**src/rtl/shifter_seq.sv**
```systemverilog
// shifter_seq: multi-cycle shifter with valid/ready handshakes.
//
// The block accepts an operand, an op code and a shift amount. It shifts by up
// to STEP bits per clock and then holds the result until the consumer takes it.
// Op codes: 00 none, 01 LSL, 10 LSR, 11 ASR (the MSB is copied in).
// Amounts of WIDTH or more are clamped to WIDTH.
//
// Parameters: WIDTH (operand bits, >=2), AMT_W (amount bits), STEP (1..WIDTH)
// Ports:
//   clk, reset            clock and synchronous active-high reset
//   in_valid / in_ready   operand handshake; in_ready is high only in IDLE
//   shift, amt, in        op code, amount and operand, sampled on accept
//   out_valid / out_ready result handshake; out is stable while out_valid
//   out                   result register
//   busy                  high in SHIFT and in DONE
//   carry                 last bit shifted out (only when SHIFTER_CARRY_EN)
//
// Build option: define SHIFTER_CARRY_EN to add the carry output and its logic.
//
// state | meaning
// IDLE  | waiting for an operand, in_ready=1
// SHIFT | shifting out by min(STEP,count) each cycle
// DONE  | result presented, out_valid=1 until out_ready
module shifter_seq #(
  parameter int WIDTH = 16,
  parameter int AMT_W = 5,
  parameter int STEP  = 1
) (
  input  logic             clk,
  input  logic             reset,
  input  logic             in_valid,
  output logic             in_ready,
  input  logic [1:0]       shift,
  input  logic [AMT_W-1:0] amt,
  input  logic [WIDTH-1:0] in,
  output logic             out_valid,
  input  logic             out_ready,
  output logic [WIDTH-1:0] out,
  output logic             busy
`ifdef SHIFTER_CARRY_EN
  ,
  output logic             carry
`endif
);

  localparam int CNT_W = $clog2(WIDTH + 1);

  typedef enum logic [1:0] {IDLE, SHIFT, DONE} state_t;

  state_t           state, state_nxt;
  logic [WIDTH-1:0] out_nxt;
  logic [1:0]       op, op_nxt;
  logic [CNT_W-1:0] count, count_nxt;
  logic [CNT_W-1:0] amt_clamp;
  logic [CNT_W-1:0] n;
  logic [WIDTH-1:0] shifted;

  // The amount is compared in 32 bits so that the clamp also works when AMT_W
  // is wider or narrower than the counter.
  always_comb begin
    amt_clamp = CNT_W'(WIDTH);
    if (32'(amt) < 32'(WIDTH)) amt_clamp = CNT_W'(amt);
  end

  // Bits moved this cycle: the full step, or whatever is left.
  assign n = (count > CNT_W'(STEP)) ? CNT_W'(STEP) : count;

  always_comb begin
    shifted = out;
    case (op)
      2'b01:   shifted = out << n;
      2'b10:   shifted = out >> n;
      2'b11:   shifted = $unsigned($signed(out) >>> n);
      default: shifted = out;
    endcase
  end

`ifdef SHIFTER_CARRY_EN
  logic             carry_nxt;
  logic             bit_out;
  logic [WIDTH-1:0] probe;

  // The last bit that leaves the register: out[WIDTH-n] for a left shift and
  // out[n-1] for a right shift. It is picked by shifting that bit into position 0.
  always_comb begin
    probe = '0;
    case (op)
      2'b01:        probe = out >> (CNT_W'(WIDTH) - n);
      2'b10, 2'b11: probe = out >> (n - CNT_W'(1));
      default:      probe = '0;
    endcase
    bit_out = probe[0];
  end
`endif

  always_comb begin
    state_nxt = state;
    out_nxt   = out;
    op_nxt    = op;
    count_nxt = count;
`ifdef SHIFTER_CARRY_EN
    carry_nxt = carry;
`endif
    case (state)
      IDLE: begin
        if (in_valid) begin
          out_nxt   = in;
          op_nxt    = shift;
          count_nxt = amt_clamp;
`ifdef SHIFTER_CARRY_EN
          carry_nxt = 1'b0;
`endif
          if (shift == 2'b00 || amt_clamp == '0) state_nxt = DONE;
          else                                   state_nxt = SHIFT;
        end
      end
      SHIFT: begin
        out_nxt   = shifted;
        count_nxt = count - n;
`ifdef SHIFTER_CARRY_EN
        carry_nxt = bit_out;
`endif
        if (count == n) state_nxt = DONE;
      end
      DONE: begin
        if (out_ready) state_nxt = IDLE;
      end
      default: state_nxt = IDLE;
    endcase
  end

  always_ff @(posedge clk) begin
    if (reset) begin
      state <= IDLE;
      out   <= '0;
      op    <= 2'b00;
      count <= '0;
`ifdef SHIFTER_CARRY_EN
      carry <= 1'b0;
`endif
    end else begin
      state <= state_nxt;
      out   <= out_nxt;
      op    <= op_nxt;
      count <= count_nxt;
`ifdef SHIFTER_CARRY_EN
      carry <= carry_nxt;
`endif
    end
  end

  assign in_ready  = (state == IDLE);
  assign out_valid = (state == DONE);
  assign busy      = (state != IDLE);

endmodule
```
**config.mk**
```make
export PLATFORM = ihp-sg13g2
export DESIGN_NAME = shifter_seq
export DESIGN_NICKNAME = d
export VERILOG_FILES = /design/src/rtl/shifter_seq.sv
export SDC_FILE = /design/constraint.sdc
export NUM_CORES = 1
export LEC_CHECK = 0
export ABC_AREA = 1
export BUFFER_PORTS_ARGS = -buffer_cell sg13g2_buf_2
export CAP_MARGIN = 10
export CORE_MARGIN = 20
export CORE_UTILIZATION = 40
export CTS_BUF_LIST = sg13g2_buf_2 sg13g2_buf_4 sg13g2_buf_8
export DETAILED_ROUTE_END_ITERATION = 10
export PLACE_DENSITY_LB_ADDON = 0.25
export SYNTH_ARGS = -nofsm -noshare
export SYNTH_HDL_FRONTEND = slang
export SYNTH_SLANG_ARGS = --single-unit
```
**constraint.sdc**
```tcl
create_clock -name clk -period 2.22 [get_ports clk]
set_input_delay 0.111 -clock clk [delete_from_list [all_inputs] [get_ports clk]]
set_output_delay 0.111 -clock clk [all_outputs]
set_load 0.05 [all_outputs]
```
**ihp-sg13g2_excerpts/config.mk**
```make
# Excerpt of ihp-sg13g2/config.mk
# The design's config.mk overrides what is set with ?=.
export DONT_USE_CELLS += \
sg13g2_lgcp_1 \
sg13g2_sighold \
sg13g2_slgcp_1 \
sg13g2_dfrbp_2
export CORE_MARGIN ?= 17.5
export PLACE_DENSITY ?= 0.65
export MIN_ROUTING_LAYER    ?= Metal2
export MAX_ROUTING_LAYER    ?= Metal5
```
**ihp-sg13g2_excerpts/tech.lef**
```lef
# Excerpt of ihp-sg13g2/lef/sg13g2_tech.lef
LAYER Metal2
  TYPE ROUTING ;
  DIRECTION VERTICAL ;
  PITCH 0.48 ;
  WIDTH 0.20 ;
END Metal2
LAYER Metal3
  TYPE ROUTING ;
  DIRECTION HORIZONTAL ;
  PITCH 0.42 ;
  WIDTH 0.20 ;
END Metal3
LAYER Metal4
  TYPE ROUTING ;
  DIRECTION VERTICAL ;
  PITCH 0.48 ;
  WIDTH 0.20 ;
END Metal4
LAYER Metal5
  TYPE ROUTING ;
  DIRECTION HORIZONTAL ;
  PITCH 0.42 ;
  WIDTH 0.20 ;
END Metal5
# Excerpt of ihp-sg13g2/lef/sg13g2_stdcell.lef
SITE CoreSite
  CLASS CORE ;
  SIZE 0.48 BY 3.78 ;
END CoreSite
```
**ihp-sg13g2_excerpts/setRC.tcl**
```tcl
# Excerpt of ihp-sg13g2/setRC.tcl
# kohm/um and pF/um, for estimates until the routed wires are extracted.
set_layer_rc -layer Metal2 -resistance 2.53519E-03 -capacitance 1.69121E-04
set_layer_rc -layer Metal3 -resistance 1.54329E-03 -capacitance 1.82832E-04
set_layer_rc -layer Metal4 -resistance 6.31424E-04 -capacitance 1.66454E-04
set_layer_rc -layer Metal5 -resistance 6.84051E-04 -capacitance 8.57431E-05
set_wire_rc -signal -resistance 2.07259E-03 -capacitance 1.73072E-04
set_wire_rc -clock -resistance 2.48603E-03 -capacitance 1.44812E-04
```
**ihp-sg13g2_excerpts/cells.lib**
```liberty
/* Parts of the Liberty data used for synthesis and timing (excerpt, values as in the source).
   Cells: for some kinds of gate, the type with the most total area after synthesis of the first
   run. It also covers part of the worst setup path after synthesis of the first run. Some of that
   path's arcs have their delay table, in full. Everything else is left out. */
/* ihp-sg13g2/lib/sg13g2_stdcell_typ_1p20V_25C.lib */
library (sg13g2_stdcell_typ_1p20V_25C) {
  delay_model : table_lookup;
  capacitive_load_unit (1,pf);
  leakage_power_unit : "1pW";
  time_unit : "1ns";
  voltage_unit : "1V";
  nom_temperature : 25;
  nom_voltage : 1.2;
  operating_conditions (sg13g2_stdcell_typ_1p20V_25C) {
    process : 1;
    temperature : 25;
    voltage : 1.2;
  }
  lu_table_template (TIMING_DELAY_7x7ds1) {
    variable_1 : input_net_transition;
    variable_2 : total_output_net_capacitance;
  }
  cell (sg13g2_a21oi_1) {
    area : 9.072;
    cell_leakage_power : 114.477;
    pin (Y) {
      direction : "output";
      function : "!((A1*A2)+B1)";
      max_capacitance : 0.3;
    }
    pin (A1) {
      direction : "input";
      capacitance : 0.00301392;
    }
    pin (A2) {
      direction : "input";
      capacitance : 0.00304949;
    }
    pin (B1) {
      direction : "input";
      capacitance : 0.00287829;
    }
  }
  cell (sg13g2_dfrbpq_1) {
    area : 48.9888;
    cell_leakage_power : 510.516;
    pin (Q) {
      direction : "output";
      function : "IQ";
      max_capacitance : 0.3;
    }
    pin (CLK) {
      direction : "input";
      capacitance : 0.00276968;
    }
    pin (D) {
      direction : "input";
      capacitance : 0.00141962;
    }
    pin (RESET_B) {
      direction : "input";
      capacitance : 0.00508666;
    }
    ff (IQ,IQN) {
      clear : "RESET_B'";
      clocked_on : "CLK";
      next_state : "D";
    }
  }
  cell (sg13g2_nand3_1) {
    area : 9.072;
    cell_leakage_power : 87.1848;
    pin (Y) {
      direction : "output";
      function : "!(A*B*C)";
      max_capacitance : 0.3;
    }
    pin (A) {
      direction : "input";
      capacitance : 0.00287977;
    }
    pin (B) {
      direction : "input";
      capacitance : 0.00300949;
    }
    pin (C) {
      direction : "input";
      capacitance : 0.00297917;
    }
  }
  cell (sg13g2_nor2_1) {
    area : 7.2576;
    cell_leakage_power : 82.9235;
    pin (Y) {
      direction : "output";
      function : "!(A+B)";
      max_capacitance : 0.3;
      timing () {
        related_pin : "B";
        timing_sense : negative_unate;
        timing_type : combinational;
        cell_rise (TIMING_DELAY_7x7ds1) {
          index_1 ("0.0186, 0.0966, 0.174, 0.3294, 0.6408, 1.263, 2.5074");
          index_2 ("0.001, 0.0234, 0.039, 0.0648, 0.108, 0.18, 0.3");
          values ( \
            "0.0354437, 0.167884, 0.257977, 0.406183, 0.654438, 1.06774, 1.75696", \
            "0.0583183, 0.203188, 0.293381, 0.442158, 0.690831, 1.10461, 1.79402", \
            "0.0706742, 0.236449, 0.327929, 0.476635, 0.725244, 1.14, 1.82824", \
            "0.0875366, 0.294866, 0.395804, 0.54924, 0.798443, 1.21217, 1.90141", \
            "0.110238, 0.382659, 0.507416, 0.682432, 0.944948, 1.36212, 2.05097", \
            "0.139966, 0.503209, 0.664244, 0.885028, 1.19355, 1.64636, 2.34522", \
            "0.178398, 0.659607, 0.878351, 1.16965, 1.5666, 2.11326, 2.89652" \
          );
        }
      }
    }
    pin (A) {
      direction : "input";
      capacitance : 0.00304068;
    }
    pin (B) {
      direction : "input";
      capacitance : 0.00291906;
    }
  }
  cell (sg13g2_o21ai_1) {
    area : 9.072;
    cell_leakage_power : 126.64;
    pin (Y) {
      direction : "output";
      function : "!((A1+A2)*B1)";
      max_capacitance : 0.3;
      timing () {
        related_pin : "A2";
        timing_sense : negative_unate;
        timing_type : combinational;
        cell_fall (TIMING_DELAY_7x7ds1) {
          index_1 ("0.0186, 0.0966, 0.174, 0.3294, 0.6408, 1.263, 2.5074");
          index_2 ("0.001, 0.0234, 0.039, 0.0648, 0.108, 0.18, 0.3");
          values ( \
            "0.0393224, 0.133673, 0.19786, 0.304057, 0.481726, 0.777599, 1.27088", \
            "0.0625656, 0.168741, 0.233757, 0.340186, 0.518086, 0.81456, 1.30742", \
            "0.0752713, 0.197652, 0.26575, 0.373535, 0.551716, 0.848064, 1.34173", \
            "0.0903018, 0.244209, 0.320506, 0.435625, 0.617644, 0.914489, 1.40805", \
            "0.105905, 0.314431, 0.408094, 0.540585, 0.739224, 1.04678, 1.54334", \
            "0.119384, 0.412472, 0.536391, 0.703169, 0.938571, 1.28172, 1.80436", \
            "0.127418, 0.532428, 0.707497, 0.935265, 1.23622, 1.65535, 2.25106" \
          );
        }
      }
    }
    pin (A1) {
      direction : "input";
      capacitance : 0.00337155;
    }
    pin (A2) {
      direction : "input";
      capacitance : 0.0033406;
    }
    pin (B1) {
      direction : "input";
      capacitance : 0.00320963;
    }
  }
}
```
# The excerpt's cells in the synthesized netlist of the first run
[synth_cells_by_type]
columns = ["cell_type", "n", "total_area_um2"]
rows = [
  ["dfrbpq_1", 25, 1224.7],
  ["nand3_1", 40, 362.9],
  ["a21oi_1", 18, 163.3],
  ["o21ai_1", 13, 117.9],
  ["nor2_1", 14, 101.6],
  ["other types (19)", 118, 1045.1],
  ["all cells", 228, 3015.5],
]

# Slew, load and delay along the worst setup path after synthesis of the first run
# No wires, ideal clock.
[synth_path_start]
path_kind = "reg-to-reg"
launch_clock_arrival_ns = 0.0000
[synth_path_arcs]
columns = ["cell_type", "arc", "edge_in_out", "input_slew_ns", "load_pF", "cell_delay_ns"]
rows = [
  ["dfrbpq_1", "CLK->Q", "rise->fall", 0.0000, 0.0148, 0.1790],
  ["nor2_1", "A->Y", "fall->rise", 0.0540, 0.0558, 0.3739],
  ["inv_1", "A->Y", "rise->fall", 0.4679, 0.0528, 0.3499],
  ["nor2_1", "B->Y", "fall->rise", 0.2586, 0.0168, 0.2125],
  ["o21ai_1", "A2->Y", "rise->fall", 0.1886, 0.0028, 0.0868],
  ["a21oi_1", "B1->Y", "fall->rise", 0.0488, 0.0014, 0.0573],
]
[synth_path_end]
t_arrival_ns = 1.2594
required_ns = 2.0959
path_slack_ns = 0.8366

==> out/qor.yml, run 1 <==
floorplan:
  die_w_um: 126.8
  die_h_um: 126.8
  tap_cells: 0
  initial_utilization_pct: 41.97
  rows: 22
  core_area_um2: 7185
  ios: 46
  dieArea_um2: 16080
worst_setup_path:
  endpoint_kind: "register"
  startpoint_type: "register"
  cp.required_ns: 2.29
  r2r-end: "out[5]"
  path_max_fanout: 7
  worstSetupPathType: "reg2reg"
  worst-r2r-setup-slack_ns: 0.70
  crit_end: "out[5]"
  r2r_cells: 9
  worstPathArrival_ns: 1.59
  cp-startpoint: "state[1]"
  r2r_start: "state[1]"
placed_design:
  place_ws_ns: 0.7314
  dpl_cell_area_um2: 3587
  io_buffer_count: 45
  dp_hpwl_um: 5072
  gp_congestion: 0.5229
yosys:
  ys_warn_count: 1
  synth.top_cell.area_share_pct: 40.61
  synth_top_cell_by_area: "dfrbpq_1"
  syn_inst: 228
  ys_top_cells_by_area: "dfrbpq_1 41%, nand3_1 12%, nand2_1 11%, a21oi_1 5.4%, a21oi_2 5.3%"
  ys_types: 24
  synth_area_per_cell_um2: 13.23
  yosysSeqAreaShare_pct: 40.61
  syn_area_um2: 3016
  ys_ff_latch: 25
cells_and_area:
  fin_area_um2: 3676
  final_common_cell: "nand2_1"
  drive_above_1_share_pct: 24.10
  n_antenna_cell: 0
  mostFrequentLayoutCells: "46 x nand2_1, 45 x buf_2, 40 x nand3_1, 25 x dfrbpq_1, 25 x tiehi"
  fill_cells: 453
  nNetsFinal: 333
  synthToLayoutAreaGrowth_pct: 21.90
timing:
  fin_setup_tns_ns: 0
  drv_fanout: 0
  fin_crit_ns: 1.517
  fin_hold_ws_ns: 0.08966
  rsz0062_at_grt: "false"
  tightest_slew_ns: 0.3731
  finalSetupViolCount: 0
  hold_viol: 0
  slew_viol_final: 0
  max_freq_mhz: 659.3
  fin_crit_sh_pct: 68.32
  skew_ns: 0.004826
  setup_ws_ns: 0.7032
  relSlewSlack_pct: 85.12
hold_path:
  hp-class: "in2reg"
power:
  vdd_ir_drop_max_v: 0.002727
  leakagePower_nw: 228.6
  power.density_nw_per_um2: 442.3
detailed_routing:
  drt-initial-drc-count: 67
  wire_per_inst_um: 20.16
  vias_per_cell: 5.391
  drc: 0
  wirelength_um: 6190
  first_pass_iters: 4
  vias: 1655
  ant_nets: 0
clock_network:
  hold_buffers: 0
  cts_tree: "built"
  clk_path_buf_depth: 2
  ctsResizeCount: 0
  htree_levels: 2
  cts_buffers: 5
  cts_root_buf: "buf_4"
  postCtsSetupBuffers: 0
  clk_latency_ns: 0.20
  clkSinkCount: 25
  path_clk_slew_ns: 0.05
global_route:
  grt_pass1_wl_um: 10020
  antenna_found_initial: 0
  track_usage_pct: 5.511
  grt_pass1_vias: 1741
  grt_max_degree: 9
  grt-ovfl-total: 0
outcome:
  status: "finished, final reports clean"
run:
  cap_violations: 0
## kinds of logic after synthesis
group	share of synthesized area [%]
compound gates	16.73
flops	40.61
other cells	0.2407
simple gates	35.02
xor+xnor	0.4814
buf+inv	6.919
## cell type report
cell class / instances / area [um^2] / area share, %
tie cells: 25 / 181.4 / 4.936
flip-flops and latches: 25 / 1225 / 33.32
clock buffers: 5 / 72.58 / 1.974
clock inverters: 3 / 16.33 / 0.4442
inverters: 16 / 88.91 / 2.419
repair buffers: 60 / 517.1 / 14.07
multi-input cells: 173 / 1575 / 42.84
## worst min path at each step
stage	startpoint	end	slack, ns	depth (start not counted)
finish	shift[0]	op[0]	0.09	3
global route	reset	out[7]	0.08	2
CTS	shift[0]	op[0]	0.09	3
detailed placement	shift[1]	op[1]	0.30	3
global placement	shift[1]	op[1]	0.30	3
floorplan	shift[0]	op[0]	0.21	2
## flip-flops by register name, summed over array words and instances (netlist names)
name / flops
count: 5
op: 2
out: 16
state: 2
## cell usage after synthesis, drive strengths merged
cell type and n:
nand3 40, xnor2 1, nor2b 1, nor4 1, nor3 1, nor2 16, a21o 3, a221oi 1
a21oi 29, a22oi 1, inv 16, nand2b 8, nand2 56, tiehi 1, o21ai 13, dfrbpq 25
buf 13, nand3b 2
## per-layer routing
layer   wire (um)  part of all wire [%]  global-route usage (%)  vias up
Metal5          0                     0                       0        -
Metal2       3098                    50                   13.08      708
Metal1          -                     -                       -      909
Metal4        185                   3.0                       0        0
Metal3       2906                    47                   9.396       38
## power breakdown
part           internal, mW  switching, mW  total [mW]
sequential            0.737         0.0641       0.801
combinational         0.200          0.436       0.636
clock                0.0874          0.101       0.189
## stage by stage
| stage | std cells | utilization [%] | power [mW] |
|---|---|---|---|
| finish | 307 | 51.16 | 1.626 |
| global route | 307 | 51.16 | 1.723 |
| CTS | 307 | 51.16 | 1.635 |
| detailed placement | 299 | 49.92 | 1.448 |
| global placement | 299 | 49.92 | 1.445 |
| floorplan | 252 | - | 1.287 |
## worst max-delay path: stages (launching register included)
cell and delay [ns]:
dfrbpq_1 0.21, inv_2 0.05, nand2_1 0.11, buf_1 0.18, nor2_2 0.18, a21oi_2 0.09
o21ai_1 0.18, buf_1 0.24, nand2_1 0.08, a21oi_1 0.08
(Power assumes the default switching activity.)
==> inputs of run 2 (changes only) <==
- clock period: 2.22 -> 1.4 ns (I/O delays scaled with it)
==> run 2 against run 1 <==
  * Total power increased by 60%
  * Sequential power increased by 59%
  * Fmax rose by 18%
  * Hold slack got worse by 0.044 ns
  * Count of clock-buffer cells in the layout unchanged
  * Die area is the same
  * Largest power group unchanged
  * Via count did not move
  * Global-route usage is 0.17 points higher
  * Routed wire length up 4.2%
==> out/qor.yml, run 2 (synthesis results as in run 1) <==
timing:
  finalSetupViolCount: 0
  fin_setup_tns_ns: 0
  fin_crit_sh_pct: 91.90
  rsz0062_at_grt: "false"
  hold_viol: 0
  fin_hold_ws_ns: 0.04615
  max_freq_mhz: 777.3
  drv_fanout: 0
  skew_ns: 0.006085
  relSlewSlack_pct: 89.14
  setup_ws_ns: 0.1135
  fin_crit_ns: 1.287
  slew_viol_final: 0
  tightest_slew_ns: 0.2723
clock_network:
  cts_buffers: 5
  cts_tree: "built"
  ctsResizeCount: 0
  postCtsSetupBuffers: 0
  hold_buffers: 0
  cts_root_buf: "buf_4"
  clk_path_buf_depth: 2
  path_clk_slew_ns: 0.05
  clk_latency_ns: 0.20
  htree_levels: 2
  clkSinkCount: 25
worst_setup_path:
  endpoint_kind: "register"
  r2r_start: "state[1]"
  worstSetupPathType: "reg2reg"
  startpoint_type: "register"
  r2r-end: "out[9]"
  worst-r2r-setup-slack_ns: 0.11
  worstPathArrival_ns: 1.36
  path_max_fanout: 8
  r2r_cells: 9
  cp_num_buf_inv: 3
  cp_slowest_cell: "dfrbpq_1"
  cp.required_ns: 1.47
  path_cells: "inv_2, nand2_1, buf_1, nor2_2, buf_1, nand3_1, nand3_1, nand2_1, a21oi_2"
  max_stage_delay_ns: 0.21
  cp_num_cells: 9
  crit_family: "simple AND/OR/NAND/NOR gates"
power:
  vdd_ir_drop_max_v: 0.007412
  comb_power_share_pct: 39.6
  power.density_nw_per_um2: 699.5
  leakagePower_nw: 225.3
  switching_power_mw: 0.9630
  fin_total_pwr_mw: 2.598
  intPower_mw: 1.635
  switching_share_pct: 37.07
  pwr-share-seq_pct: 48.9
  p_clk_share_pct: 11.5
run:
  cap_violations: 0
global_route:
  grt_pass1_wl_um: 10250
  grt_pass1_vias: 1737
  grt-ovfl-total: 0
  grt_max_degree: 9
  track_usage_pct: 5.678
  antenna_found_initial: 0
floorplan:
  die_w_um: 126.8
  tap_cells: 0
  initial_utilization_pct: 41.97
  rows: 22
  dieArea_um2: 16080
  core_area_um2: 7185
  ios: 46
  die_h_um: 126.8
outcome:
  status: "finished, final reports clean"
placed_design:
  place_ws_ns: 0.1381
  io_buffer_count: 45
  gp_congestion: 0.5109
  dp_hpwl_um: 5243
detailed_routing:
  ant_nets: 0
  first_pass_iters: 4
  vias_per_cell: 5.304
  vias: 1655
  wirelength_um: 6447
  drc: 0
  drt-initial-drc-count: 83
  wire_per_inst_um: 20.66
cells_and_area:
  synthToLayoutAreaGrowth_pct: 23.16
  mostFrequentLayoutCells: "46 x nand2_1, 46 x buf_2, 40 x nand3_1, 25 x dfrbpq_1, 25 x tiehi"
  reg.largest.list: "out (16), count (5)"
  utilization_pct: 51.69
  nNetsFinal: 338
  n_antenna_cell: 0
  drive_above_1_share_pct: 24.04
  largest_reg_flops: 16
  largest_register: "out"
hold_path:
  holdCritStartpoint: "reset"
  hold_end: "count[2]"
  hold_path_depth: 2
  hp-class: "in2reg"
==> run 2: changes by cell type in the layout (fill, tap and decap cells not counted) <==
cell	previous run	this run
buf_1	15	19
buf_2	45	46
==> run 2: final cells by class <==
type,instances,area [um^2]
clock inverter,3,16.33
inverter,16,88.91
clock buffer,5,72.58
timing repair buffer,65,555.2
sequential,25,1225
tie,25,181.4
multi-input combinational,173,1575
fill,465,3471
==> run 2: worst max-delay path by stage <==
stage | startpoint | endpoint | slack [ns]
after floorplan | state[1] | op[0] | 0.02
after global placement | state[1] | out[9] | 0.14
after detailed placement | state[1] | out[4] | 0.14
after CTS | state[1] | out[9] | 0.11
after global routing | state[1] | out[6] | 0.01
final | state[1] | out[9] | 0.11
==> run 2: layer usage <==
metal   vias to the layer above  wire, um  global-route usage, %
Metal1                      923         -                      -
Metal2                      709      3460                  14.12
Metal3                       23      2902                  9.195
Metal4                        0        84                      0
Metal5                        -         0                      0
==> run 2: power groups by stage <==
stage	Clock [mW]	Combinational, mW	Sequential [mW]
after floorplan	0	0.628	1.41
after global placement	0	1.02	1.28
after detailed placement	0	1.03	1.29
after CTS	0.312	1.04	1.27
after global routing	0.334	1.14	1.29
final	0.299	1.03	1.27
==> run 2: through the flow <==
step | instance area, um^2 | cells
final | 3714 | 312
after global routing | 3714 | 312
after CTS | 3714 | 312
after detailed placement | 3625 | 304
after global placement | 3625 | 304
after floorplan | 3190 | 252
==> inputs of run 3 (changes only) <==
- PLACE_DENSITY: unset -> 0.71
- PLACE_DENSITY_LB_ADDON: 0.25 -> unset
==> run 3 against run 2 <==
  * Utilization up 0.43 points
  * Cell count is 0.64% higher
  * Cell area increased by 0.83%
  * Critical path type unchanged
  * Via count decreased by 2.9%
  * Non-clock buffer count increased by 2
  * Sequential power about the same
  * Combinational power barely moved
  * Worst setup slack improved by 0.014 ns
  * Sequential share of layout area fell by 0.27 points
  * Clock power barely moved
  * Die area unchanged
==> out/qor.yml, run 3 (synthesis results as in run 1) <==
cells_and_area:
  synthToLayoutAreaGrowth_pct: 24.19
  drive_above_1_share_pct: 24.20
  mostFrequentLayoutCells: "46 x nand2_1, 46 x buf_2, 40 x nand3_1, 25 x dfrbpq_1, 25 x tiehi"
  stdcell_count: 314
  largest_register: "out"
  n_antenna_cell: 0
  largest_reg_flops: 16
  utilization_pct: 52.12
  reg.largest.list: "out (16), count (5)"
  nNetsFinal: 340
  fill_cells: 465
power:
  p_clk_share_pct: 11.3
  power.density_nw_per_um2: 699.4
  leakagePower_nw: 221.7
  switching_share_pct: 36.65
  fin_total_pwr_mw: 2.619
  pwr-share-seq_pct: 48.5
  switching_power_mw: 0.9600
  vdd_ir_drop_max_v: 0.009865
  intPower_mw: 1.659
  comb_power_share_pct: 40.2
clock_network:
  ctsResizeCount: 0
  htree_levels: 2
  clkSinkCount: 25
  hold_buffers: 0
  clk_path_buf_depth: 2
  postCtsSetupBuffers: 0
  path_clk_slew_ns: 0.05
  cts_tree: "built"
  cts_root_buf: "buf_4"
  cts_buffers: 5
  clk_latency_ns: 0.19
detailed_routing:
  drc: 0
  wire_per_inst_um: 19.72
  first_pass_iters: 4
  ant_nets: 0
  drt-initial-drc-count: 70
  vias_per_cell: 5.118
  vias: 1607
  wirelength_um: 6193
timing:
  fin_crit_ns: 1.273
  hold_viol: 0
  drv_fanout: 0
  rsz0062_at_grt: "false"
  skew_ns: 0.003846
  relSlewSlack_pct: 89.92
  tightest_slew_ns: 0.2527
  finalSetupViolCount: 0
  fin_hold_ws_ns: 0.05421
  fin_crit_sh_pct: 90.90
  slew_viol_final: 0
  max_freq_mhz: 785.8
  fin_setup_tns_ns: 0
worst_setup_path:
  path_max_fanout: 7
  startpoint_type: "register"
  worstSetupPathType: "reg2reg"
  r2r_cells: 9
  endpoint_kind: "register"
  worstPathArrival_ns: 1.35
  r2r_start: "state[1]"
  worst-r2r-setup-slack_ns: 0.13
  r2r-end: "out[14]"
  cp.required_ns: 1.48
hold_path:
  holdCritStartpoint: "shift[0]"
  hp-class: "in2reg"
  hold_path_depth: 3
  hold_end: "op[0]"
run:
  cap_violations: 0
floorplan:
  ios: 46
  core_area_um2: 7185
  initial_utilization_pct: 41.97
  rows: 22
  die_h_um: 126.8
  tap_cells: 0
  die_w_um: 126.8
  dieArea_um2: 16080
placed_design:
  dp_hpwl_um: 5139
  gp_congestion: 0.5093
  dp_cells: 306
  io_buffer_count: 45
global_route:
  antenna_found_initial: 0
  grt_max_degree: 9
  track_usage_pct: 5.531
  grt_pass1_vias: 1697
  grt-ovfl-total: 0
  grt_pass1_wl_um: 10060
outcome:
  status: "finished, final reports clean"
## run 3: layout make-up
cell class                 count  area [um^2]  share of cell area (%)
clock inverter                 3        16.33                  0.4360
multi-input combinational    173         1575                   42.05
tie                           25        181.4                   4.845
sequential                    25         1225                   32.70
clock buffer                   5        72.58                   1.938
inverter                      16        88.91                   2.374
timing repair buffer          67        586.1                   15.65
## run 3: per-stage QoR
stage | setup slack, ns | instance area (um^2)
finish | 0.1274 | 3745
global route | 0.02040 | 3745
CTS | 0.1325 | 3745
detailed placement | 0.1458 | 3656
global placement | 0.1937 | 3656
floorplan | 0.01655 | 3190
## run 3: critical path, cell delays in order, from the launching register on
cell	delay, ns
dfrbpq_1	0.21
inv_2	0.05
nand2_1	0.18
buf_1	0.17
o21ai_1	0.13
buf_1	0.17
buf_8	0.12
nand2b_1	0.06
nand2_1	0.04
a21oi_1	0.03
## run 3: metal layers
metal,routed length [um],track usage (%),up-vias
Metal2,3517,14.77,667
Metal3,2576,8.143,14
Metal4,99,0.05933,0
Metal5,0,0,-
Metal1,-,-,926
## run 3: power by group through the flow
stage                     logic, mW  clock network, mW  registers, mW
after floorplan               0.628                  0           1.41
after detailed placement       1.05                  0           1.29
after global placement         1.05                  0           1.28
after CTS                      1.06              0.313           1.27
after global routing           1.16              0.341           1.28
final                          1.05              0.297           1.27
## run 3: worst max path at each step
stage | start | end | slack, ns | depth (start not counted)
6_report | state[1] | out[14] | 0.13 | 9
5_1_grt | state[1] | out[1] | 0.02 | 9
4_1_cts | state[1] | out[1] | 0.13 | 9
3_5_place_dp | state[1] | out[1] | 0.15 | 9
3_3_place_gp | state[1] | out[14] | 0.19 | 9
2_1_floorplan | state[1] | op[0] | 0.02 | 5
